**src/rtl/gate_chk_sat_cnt.sv**
```systemverilog
// Saturating up-counter with synchronous clear; clear wins over increment.
module gate_chk_sat_cnt #(
   parameter int W = 3
) (
   input  logic         clk,
   input  logic         rst_n,
   input  logic         clr,
   input  logic         inc,
   output logic [W-1:0] cnt
);

   localparam logic [W-1:0] CNT_MAX = {W{1'b1}};
   localparam logic [W-1:0] CNT_ONE = W'(1'b1);

   logic [W-1:0] cnt_r;

   // Count register: clear, saturating increment, else hold.
   always_ff @(posedge clk or negedge rst_n) begin
      if (!rst_n) begin
         cnt_r <= {W{1'b0}};
      end else if (clr) begin
         cnt_r <= {W{1'b0}};
      end else if (inc && (cnt_r != CNT_MAX)) begin
         cnt_r <= cnt_r + CNT_ONE;
      end else begin
         cnt_r <= cnt_r;
      end
   end

   assign cnt = cnt_r;

endmodule

```
**config.mk**
```make
export PLATFORM = asap7
export DESIGN_NAME = gate_chk_sat_cnt
export DESIGN_NICKNAME = d
export VERILOG_FILES = /design/src/rtl/gate_chk_sat_cnt.sv
export SDC_FILE = /design/constraint.sdc
export NUM_CORES = 1
export LEC_CHECK = 0
export ABC_CLOCK_PERIOD_IN_PS = 210
export BUFFER_PORTS_ARGS = -buffer_cell BUFx3_ASAP7_75t_R
export CELL_PAD_IN_SITES_DETAIL_PLACEMENT = 0
export CELL_PAD_IN_SITES_GLOBAL_PLACEMENT = 1
export CORE_AREA = 2 2 6.1 6.3
export CORNER = TC
export CTS_CLUSTER_DIAMETER = 8
export DETAILED_ROUTE_END_ITERATION = 6
export DIE_AREA = 0 0 8.1 8.3
export GPL_TIMING_DRIVEN = 0
export PLACE_DENSITY = 0.46
export SYNTH_ARGS = -nofsm -noshare
export SYNTH_HDL_FRONTEND = slang
export SYNTH_SLANG_ARGS = --single-unit
```
**constraint.sdc**
```tcl
# times in ps, capacitances in fF
create_clock -name clk -period 210 [get_ports clk]
set_clock_uncertainty 20 [all_clocks]
set_input_delay 63 -clock clk [delete_from_list [all_inputs] [get_ports clk]]
set_output_delay 63 -clock clk [all_outputs]
set_load 0.5 [all_outputs]
```
==> reports/results.txt, run 1 <==
For the pin with the worst max-slew slack, the measured transition is 47.80 ps. The run gives 0.4648 as the final weighted congestion in routability-driven placement. The logs give 11 for the unique cell type count in the Yosys netlist and 3 for the number of clock sinks. Cell count after synthesis: 16. By startpoint and endpoint, the worst setup path is classified as reg -> out. The run gives 2.231 sq um as the area of the mapped netlist. The number of antenna diodes in the final layout is 0. Slowest library cell on the worst path: DFFASRHQNx1_ASAP7_75t_R. Wires add up to 60 microns.

The worst path setup slack after routing came out at -12.92 ps. TritonCTS built the clock tree. Summed over its instances, the top area cell type makes up 50.98% of the synthesized netlist area. After the first detailed-routing iteration, the DRC count stood at 8.

Entering global routing, the biggest net connects 5 pins. The count of buffers added on input and output ports is 6. The relative slew slack is 85.06%, and the share of synthesized registers carrying an async set or reset is 100.0%.

The total overflow left after global routing is 0. Power comes to 0.00005028 W. The count of yosys warnings during synthesis is 1. For this design the top-level I/O count stands at 7. The commonest cells after synthesis are 3 x DFFASRHQNx1_ASAP7_75t_R, 3 x INVx1_ASAP7_75t_R, 2 x AND3x1_ASAP7_75t_R. The standard cell core area came out at 16.18 sq um.

Count of nets left with antenna violations after detail routing: 0. For the total routing resource utilization after global routing, the log shows 1.201%. The worst min-delay path category is in -> async.

The clock passes through at most 2 buffers. The critical path startpoint was cnt[0]. Detailed placement finished with a half-perimeter wire length of 45.30 microns.

The initial utilization of the core area, before any placement, comes to 13.79%. The biggest fanout along the worst timing path was 3; the number of synthesized register bits was 3. Dividing the final minimum period by the clock period gives 106.2%. The critical path goes through INVx4 -> BUFx3. Registers take 1.137 sq um.

The checks that failed: setup timing. Of all cell types, the one taking the most synthesized area is DFFASRHQNx1_ASAP7_75t_R. The endpoint arrival time on the critical path came out at 140 ps. Across the run, the number of max-cap violations was 0.

In this run the critical register-to-register path is launched from cnt[0]. STA classifies the critical path endpoint as a primary output. The wire length per cell after detailed routing is 0.9524 microns, and the area growth from synthesis to layout is 98.67%.

The clock insertion delay at the later pin of the skew report was 34 ps; the y dimension of the die was 8.300 microns. The fraction of the yosys area taken by sequential cells was 50.98%; the number of buffers created by CTS was 3. Detailed routing placed a total of 30 microns of wire on M3. The tools report the maximum frequency from static timing analysis as 4486 MHz.

The floorplan has 15 rows. The number of max-slew violations in the final report came out at 0. In this run the power density over the cells is 11340 nW/um^2.

The root buffer cell chosen for the clock tree is BUFx2_ASAP7_75t_R. Setup violations remaining at the end of the flow were counted as 3. Wire length on M4: 2 microns.

The tools report the utilization after layout as 27.39%. Summing all placed instances gives a cell area of 3.718 sq um. For this block, wires on M2 add up to 12 microns. Clock-pin slew was measured on the worst setup and hold paths at 10 ps.

The largest stage delay on the critical path is 73 ps, and the horizontal die dimension is 8.100 microns. By area the synthesized netlist is led by DFFASRHQNx1_ASAP7_75t_R 51%, AND3x1_ASAP7_75t_R 7.8%, AOI211x1_ASAP7_75t_R 7.8%. For the required time of the critical path, the log shows 127 ps.

The number of endpoints with negative hold slack in the final report was 0. The run finished, with violations left. The standby leakage power was 3.188 nW; the count of TritonRoute iterations in the first routing pass was 2.

The floorplan step defined a die boundary enclosing 67.23 sq um. In the final layout, the share of cells above drive strength 1 is 60.61%. The first global-routing pass estimated 90 microns of wire.

The post-route minimum period works out to 222.9 ps. For the via count of the first global-routing pass, the log shows 222. The register with the most flip-flops in the layout has 3 of them. Dividing the detail-routed via count by the number of cells gives 3.317. The number of fill cells in the layout was 89; the H-tree depth was 1. The detailed-route via count is 209.

The number of DRC violations after detailed routing came out at 0. For this run, the leading register cell type out of synthesis is DFFASRHQNx1_ASAP7_75t_R. STA classifies the critical path startpoint as a flip-flop. The average instance in the mapped netlist occupies 0.1394 sq um. Setup repair after global routing could not meet its margin everywhere. The post-layout instance area was 4.432 sq um; the highest ir drop seen on vdd was 0.001704 V.

For the net count of the finished layout, the log shows 38. For the area used by multi-input combinational logic, the log shows 0.7727 sq um.
worst max-delay path: cells and delay by family, from the launching register on:
kind                   cells  cell delay [ps]
buffers and inverters      2               32
flip-flops                 1               73
final timing paths:
check,endpoint,slack [ps],depth (start not counted)
max reg2reg,cnt[0],17,4
max in group asynchronous,cnt[2],142,2
max,cnt[0],-13,2
min reg2reg,cnt[0],64,2
min in group clk,cnt[0],19,2
min,cnt[0],13,2
layout make-up:
class	count	share of cell area [%]
inverter	5	6.250
multi-input combinational	7	17.43
tie	3	2.961
tap	30	19.74
clock buffer	4	6.579
timing repair buffer	11	21.38
sequential	3	25.66
stage by stage:
stage	TNS (ps)	setup slack [ps]	cells	hold WS [ps]
floorplan	0	32.34	18	21.84
global placement	0	21.17	54	34.77
detailed placement	0	21.89	54	35.03
CTS	-28.73	-16.78	61	12.69
global route	-40.63	-17.21	63	11.82
finish	-23.92	-12.92	63	12.86
timing repair:
action | in CTS | in global routing
hold endpoints to repair | 3 | 0
hold buffers | 1 | 0
setup endpoints to repair | 3 | 3
setup buffers | 2 | 2
resized for setup | 0 | 0
power breakdown:
| part | internal (W) | switching, W |
|---|---|---|
| logic | 0.00000559 | 0.00000387 |
| clock network | 0.0000189 | 0.00000882 |
| registers | 0.0000120 | 0.00000106 |
| total | 0.0000365 | 0.0000138 |
layer usage:
layer,up-vias,GRT usage [%],share of wire [%]
M3,12,2.043,50
M2,106,1.244,20
M4,9,0.5399,3.3
M6,0,0,0
M1,82,-,-
M7,-,0,0
M5,0,2.365,23
cells by family after synthesis:
| logic type | Yosys count | synth area share, % |
|---|---|---|
| buf+inv | 5 | 12.42 |
| simple gates | 3 | 13.07 |
| compound gates | 4 | 21.57 |
| flops | 3 | 50.98 |
| other cells | 1 | 1.961 |
layout by cell type (no fill, tap or decap):
cell type / n
AND3x1_ASAP7_75t_R: 2
AO21x1_ASAP7_75t_R: 1
AOI211x1_ASAP7_75t_R: 1
BUFx2_ASAP7_75t_R: 5
BUFx3_ASAP7_75t_R: 10
DFFASRHQNx1_ASAP7_75t_R: 3
INVx1_ASAP7_75t_R: 3
INVx2_ASAP7_75t_R: 1
INVx4_ASAP7_75t_R: 1
OA211x2_ASAP7_75t_R: 1
OA21x2_ASAP7_75t_R: 1
OR4x2_ASAP7_75t_R: 1
TIEHIx1_ASAP7_75t_R: 3
(Power assumes the default switching activity.)
==> run 2: changes to the inputs <==
PLACE_DENSITY = not set   (was 0.46)
PLACE_DENSITY_LB_ADDON = 0.1   (was not set)
==> reports/results.txt, run 2 (synthesis gave the netlist of run 1 again) <==
The master cell of the clock root buffer is BUFx2_ASAP7_75t_R (unchanged). The logs give 2 (unchanged) for the count of TritonRoute iterations in the first routing pass and 86 (was 89) for the number of fill cells in the layout. The count of buffering cells on the critical path with inverters included was 2 (unchanged). The flow ran to the end, but the final reports show violations. Count of nets left with antenna violations after detail routing: 0 (unchanged). For the final-report setup violation count, the log shows 2 (was 3).

TritonCTS built the clock tree. Violated checks: setup timing (unchanged). The number of max-slew violations in the final report is 0 (unchanged). CP Cell Sequence: INVx1 -> BUFx3 (was INVx4 -> BUFx3). The run gives 136 ps (was 140 ps) as the endpoint arrival time on the critical path. The logs give 0 (unchanged) for the global-route congestion overflow total and 200 (was 222) for the via count of the first global-routing pass. The cell row count is 15 (unchanged).

The clock slew at the register clock pins of the worst setup and hold paths was 9 ps (was 10 ps). The net count of the finished layout came out at 38 (unchanged). The maximum number of pins on one net before global-route repair was 5 (unchanged).

Top cell family by delay on the critical path: flip-flops (unchanged). The run gives 1.211% (was 1.201%) as the total routing resource utilization after global routing. The type of element launching the critical path was a flip-flop (unchanged). Top library cells by usage in the layout, fill and taps aside: 10 x BUFx3_ASAP7_75t_R, 5 x BUFx2_ASAP7_75t_R, 3 x INVx1_ASAP7_75t_R, 3 x DFFASRHQNx1_ASAP7_75t_R, 3 x TIEHIx1_ASAP7_75t_R (unchanged). The standby leakage power was 3.188 nW (unchanged).

The standard cell core area is 16.18 sq um (unchanged), and the detailed-route via count is 196 (was 209). The post-route minimum period was 218.5 ps (was 222.9 ps); the number of flip-flops under the largest register name was 3 (unchanged). The logs give 0.00004999 W (was 0.00005028 W) for the overall power and 3 (unchanged) for the number of clock sinks. The y dimension of the die came out at 8.300 microns (unchanged). For the antenna diode count, the log shows 0 (unchanged). The tools report the wire length reported by the detailed router as 57 microns (was 60 microns). The final weighted congestion in routability-driven placement was 0.4669 (was 0.4648). Fraction of final layout cells sized beyond drive strength 1: 60.61% (unchanged). Type of the worst setup path: reg -> out (unchanged). The relative slew slack is 86.91% (was 85.06%).

For the number of DRC violations after detailed routing, the log shows 0 (unchanged). The slowest library cell on the worst path is DFFASRHQNx1_ASAP7_75t_R (unchanged). The detail-routed via count per cell is 3.111 (was 3.317). The wire length of the first global-routing pass was 86 microns (was 90 microns). Most common cell after layout, fill and taps aside: BUFx3_ASAP7_75t_R (unchanged). The run gives 7 (unchanged) as the number of placed I/O pins. The run gives 127 ps (about the same) as the required time of the critical path.

Largest stage delay on the critical path: 62 ps (was 73 ps). Setup repair after global routing could not meet its margin everywhere. The run gives -16.88 ps (was -23.92 ps) as the setup TNS.

The power density relative to cell area works out to 11280 nW/um^2 (was 11340 nW/um^2). For the max-cap violation count, the log shows 0 (unchanged). The post-route clock period utilization came out at 104.1% (was 106.2%). Biggest fanout along the worst timing path: 3 (unchanged). The horizontal die dimension works out to 8.100 microns (unchanged). The count of port buffers added during placement is 6 (unchanged). The utilization after layout is 27.39% (unchanged), and the initial core utilization is 13.79% (unchanged). The tools report the final HPWL from detailed placement as 48.10 microns (was 45.30 microns).

The worst min-delay path category was in -> async (unchanged). The wire length per cell after detailed routing was 0.9048 microns (was 0.9524 microns). The number of buffers created by CTS was 3 (unchanged). The run gives 34 ps (about the same) as the clock insertion delay at the later pin of the skew report. The run gives 67.23 sq um (unchanged) as the die area. For the count of routing violations after the opening detailed-route iteration, the log shows 2 (was 8). The slew at the pin with the worst max-slew slack came out at 41.90 ps (was 47.80 ps). The run gives 4576 MHz (was 4486 MHz) as the maximum frequency from static timing analysis. The logs give 2 (unchanged) for the maximum count of clock buffers along a single path and 0 (unchanged) for the number of endpoints with negative hold slack in the final report. The kind of end point of the critical path is a primary output (unchanged).

The worst path setup slack after routing was -8.522 ps (was -12.92 ps). The area growth from synthesis to layout is 98.67% (unchanged), and the H-tree depth is 1 (unchanged). The tools report the highest ir drop seen on vdd as 0.001231 V (was 0.001704 V).
-- run 2: cell counts in the layout (fill, tap and decap cells not counted) --
Identical to the previous run, type by type.
-- run 2: cell type report --
type | instances | area, sq um | area share (%)
Sequential cell | 3 | 1.137 | 25.66
Inverter | 5 | 0.2770 | 6.250
Timing Repair Buffer | 11 | 0.9477 | 21.38
Clock buffer | 4 | 0.2916 | 6.579
Tie cell | 3 | 0.1312 | 2.961
Tap cell | 30 | 0.8748 | 19.74
Multi-Input combinational cell | 7 | 0.7727 | 17.43
-- run 2: what timing repair did --
action	4_1_cts	5_1_grt
setup endpoints to repair	3	3
hold buffers	1	0
setup buffers	3	1
hold endpoints to repair	3	0
gates resized for setup	0	0
-- run 2: metal layers --
layer | global-route usage (%) | wire (microns) | up-vias
M1 | - | - | 82
M2 | 2.381 | 26 | 98
M3 | 1.578 | 20 | 10
M4 | 0.9598 | 5 | 6
M5 | 1.245 | 4 | 0
M6 | 0 | 0 | 0
M7 | 0 | 0 | -
-- run 2: per-stage QoR --
| step | instances | hold WS [ps] | setup slack [ps] | cell area, sq um |
|---|---|---|---|---|
| finish | 63 | 13.36 | -8.522 | 4.432 |
| global route | 63 | 11.78 | -14.64 | 4.432 |
| CTS | 62 | 13.18 | -9.710 | 4.345 |
| detailed placement | 54 | 34.98 | 22.96 | 3.718 |
| global placement | 54 | 35.00 | 23.02 | 3.718 |
| floorplan | 18 | 21.84 | 32.34 | 2.318 |
-- run 2: path summary, 6_finish.rpt --
| kind | end | cells past startpoint | slack [ps] | start |
|---|---|---|---|---|
| hold / removal | cnt[0] | 2 | 13 | rst_n |
| min in group clk | cnt[0] | 2 | 18 | clr |
| hold reg to reg | cnt[0] | 2 | 63 | cnt[2] |
| setup / recovery | cnt[1] | 2 | -9 | cnt[1] |
| setup reg to reg | cnt[0] | 4 | 22 | cnt[0] |
| max in group asynchronous | cnt[2] | 2 | 143 | rst_n |
-- run 2: power by group --
part | switching (W) | internal, W
clock | 0.00000871 | 0.0000189
sequential | 0.000000891 | 0.0000120
combinational | 0.00000387 | 0.00000559
==> run 3: changes to the inputs <==
==> constraint.sdc (replaced) <==
# times in ps, capacitances in fF
create_clock -name clk -period 210 [get_ports clk]
set_clock_uncertainty 20 [all_clocks]
set_input_delay 42 -clock clk [delete_from_list [all_inputs] [get_ports clk]]
set_output_delay 42 -clock clk [all_outputs]
set_load 0.5 [all_outputs]
==> reports/results.txt, run 3 (synthesis gave the netlist of run 1 again) <==
The logs give 2.725 nW (was 3.188 nW) for the standby leakage power and 0 (unchanged) for the number of endpoints with negative hold slack in the final report. The clock slew at the register clock pins of the worst setup and hold paths came out at 9 ps (about the same). The number of flip-flops under the largest register name works out to 3 (unchanged).

The count of buffering cells on the critical path with inverters included came out at 2 (unchanged). The largest stage delay on the critical path is 73 ps (was 62 ps). The global-route congestion overflow total was 0 (unchanged). TritonCTS built the clock tree. The count of routing violations after the opening detailed-route iteration was 6 (was 2). The cell row count came out at 15 (unchanged). For the wire length reported by the detailed router, the log shows 55 microns (was 57 microns). The tools report the master cell of the clock root buffer as BUFx2_ASAP7_75t_R (unchanged). The detailed-route via count is 189 (was 196). The tools report the setup TNS as 0 ps (was -16.88 ps).

The standard cell core area came out at 16.18 sq um (unchanged). Maximum frequency from static timing analysis: 4923 MHz (was 4576 MHz). The run gives 0 (unchanged) as the antenna diode count.

The via count of the first global-routing pass came out at 191 (was 200). The endpoint arrival time on the critical path was 141 ps (was 136 ps). The run gives 26.13% (was 27.39%) as the utilization after layout. The top cell family by delay on the critical path was flip-flops (unchanged). The slew at the pin with the worst max-slew slack came out at 48.84 ps (was 41.90 ps). The post-placement cell area was 3.718 sq um (unchanged); the required time of the critical path was 148 ps (was 127 ps).

The clock insertion delay at the later pin of the skew report came out at 34 ps (about the same). Wire length of the first global-routing pass: 85 microns (was 86 microns). The tools report the post-cts hold buffer count as 3 (was 1). The type of element launching the critical path is a flip-flop (unchanged). Maximum count of clock buffers along a single path: 2 (unchanged). CP Cell Sequence: INVx4 -> BUFx3 (was INVx1 -> BUFx3). The number of buffers created by CTS was 3 (unchanged); the post-route minimum period was 203.1 ps (was 218.5 ps).

The logs give 18 microns (was 20 microns) for the M3 layer wire length in the routed design and 2 (unchanged) for the count of TritonRoute iterations in the first routing pass. Type of the worst setup path: reg -> out (unchanged). The detail-routed via count per cell came out at 3.098 (was 3.111). Fraction of final layout cells sized beyond drive strength 1: 58.06% (was 60.61%). The tools report the number of DRC violations after detailed routing as 0 (unchanged). The final weighted congestion in routability-driven placement is 0.4669 (unchanged).

The flow ran to the end, and the final reports show no timing, DRC or antenna violations. The run gives 61 (was 63) as the non-filler instance count after layout. The run gives 25 microns (was 26 microns) as the detailed-routing wirelength on M2.

The run gives 0.001144 V (was 0.001231 V) as the highest ir drop seen on vdd. The tools report the number of placed I/O pins as 7 (unchanged). Setup repair after global routing left no endpoint under its margin.

Count of nets left with antenna violations after detail routing: 0 (unchanged). The tools report the count of cells resized by post-cts repair as 0 (unchanged). The tools report the die area as 67.23 sq um (unchanged). The wire length per cell after detailed routing works out to 0.9016 microns (was 0.9048 microns). The kind of end point of the critical path is a primary output (unchanged).

The post-route clock period utilization is 96.73% (was 104.1%), and the initial core utilization is 13.79% (unchanged). The max-cap violation count is 0 (unchanged). The post-layout instance area was 4.228 sq um (was 4.432 sq um); the power density relative to cell area was 11500 nW/um^2 (was 11280 nW/um^2). The area growth from synthesis to layout was 89.52% (was 98.67%); the number of clock sinks was 3 (unchanged). The tools report the total routing resource utilization after global routing as 1.211% (unchanged). The y dimension of the die works out to 8.300 microns (unchanged). The horizontal die dimension is 8.100 microns (unchanged). The relative slew slack came out at 84.74% (was 86.91%). The biggest fanout along the worst timing path came out at 4 (was 3). The slowest library cell on the worst path was DFFASRHQNx1_ASAP7_75t_R (unchanged).

Most common cell after layout, fill and taps aside: BUFx2_ASAP7_75t_R (was BUFx3_ASAP7_75t_R). The number of max-slew violations in the final report was 0 (unchanged). The instance count after placement with tap cells included was 54 (unchanged). The number of fill cells in the layout is 86 (unchanged). The tools report the final-report setup violation count as 0 (was 2). The final HPWL from detailed placement was 48.10 microns (unchanged). Top library cells by usage in the layout, fill and taps aside: 7 x BUFx2_ASAP7_75t_R, 6 x BUFx3_ASAP7_75t_R, 3 x INVx1_ASAP7_75t_R, 3 x DFFASRHQNx1_ASAP7_75t_R, 3 x TIEHIx1_ASAP7_75t_R (was 10 x BUFx3_ASAP7_75t_R, 5 x BUFx2_ASAP7_75t_R, 3 x INVx1_ASAP7_75t_R, 3 x DFFASRHQNx1_ASAP7_75t_R, 3 x TIEHIx1_ASAP7_75t_R).

The tools report the net count of the finished layout as 36 (was 38). The worst min-delay path category is in -> async (unchanged). The wire length on M4 was 5 microns (unchanged); the number of setup buffers added after CTS was 0 (was 3). The run gives 5 (unchanged) as the maximum number of pins on one net before global-route repair. H-tree depth: 1 (unchanged). Count of port buffers added during placement: 6 (unchanged).
==> run 3: cell count changes in the layout (fill, tap and decap cells not counted), sizes merged <==
| cell | delta |
|---|---|
| BUF | -2 |
==> run 3: area by class of cell <==
class / instances / area [sq um] / area share (%)
Multi-Input combinational cell: 7 / 0.7727 / 18.28
Clock buffer: 4 / 0.2916 / 6.897
Tie cell: 3 / 0.1312 / 3.103
Sequential cell: 3 / 1.137 / 26.90
Tap cell: 30 / 0.8748 / 20.69
Inverter: 5 / 0.2770 / 6.552
Timing Repair Buffer: 9 / 0.7436 / 17.59
==> run 3: metal layers <==
layer  vias to the layer above  part of all wire [%]  GRT usage (%)
M7                           -                     0              0
M4                           6                   9.1         0.9598
M2                          95                    45          2.381
M1                          78                     -              -
M3                          10                    33          1.578
M5                           0                   7.3          1.245
M6                           0                     0              0
==> run 3: report_power, final <==
group / switching (W) / internal (W)
sequential: 0.00000102 / 0.0000120
clock: 0.00000871 / 0.0000189
combinational: 0.00000350 / 0.00000448
==> run 3: final timing paths <==
| path | start | end | slack (ps) | cells after the start |
|---|---|---|---|---|
| worst max-delay path | cnt[0] | cnt[0] | 7 | 2 |
| worst min-delay path | rst_n | cnt[0] | 8 | 3 |
| worst max register to register | cnt[0] | cnt[0] | 32 | 3 |
| worst min register to register | cnt[0] | cnt[0] | 56 | 1 |
| max in group asynchronous | rst_n | cnt[2] | 147 | 3 |
| min in group clk | clr | cnt[0] | 13 | 3 |
==> run 3: tightest hold or removal path, stage by stage <==
cell and delay [ps]:
BUFx2_ASAP7_75t_R 13, BUFx3_ASAP7_75t_R 14, BUFx2_ASAP7_75t_R 19
==> run 3: metrics by stage <==
step | hold slack [ps] | setup WS, ps | total power (W)
4_1_cts | 8.063 | 6.384 | 0.00004912
3_3_place_gp | 14.00 | 28.04 | 0.00002040
5_1_grt | 7.728 | 3.013 | 0.00005102
6_report | 8.400 | 6.869 | 0.00004864
2_1_floorplan | 0.8373 | 32.34 | 0.00001662
3_5_place_dp | 13.98 | 27.96 | 0.00002037
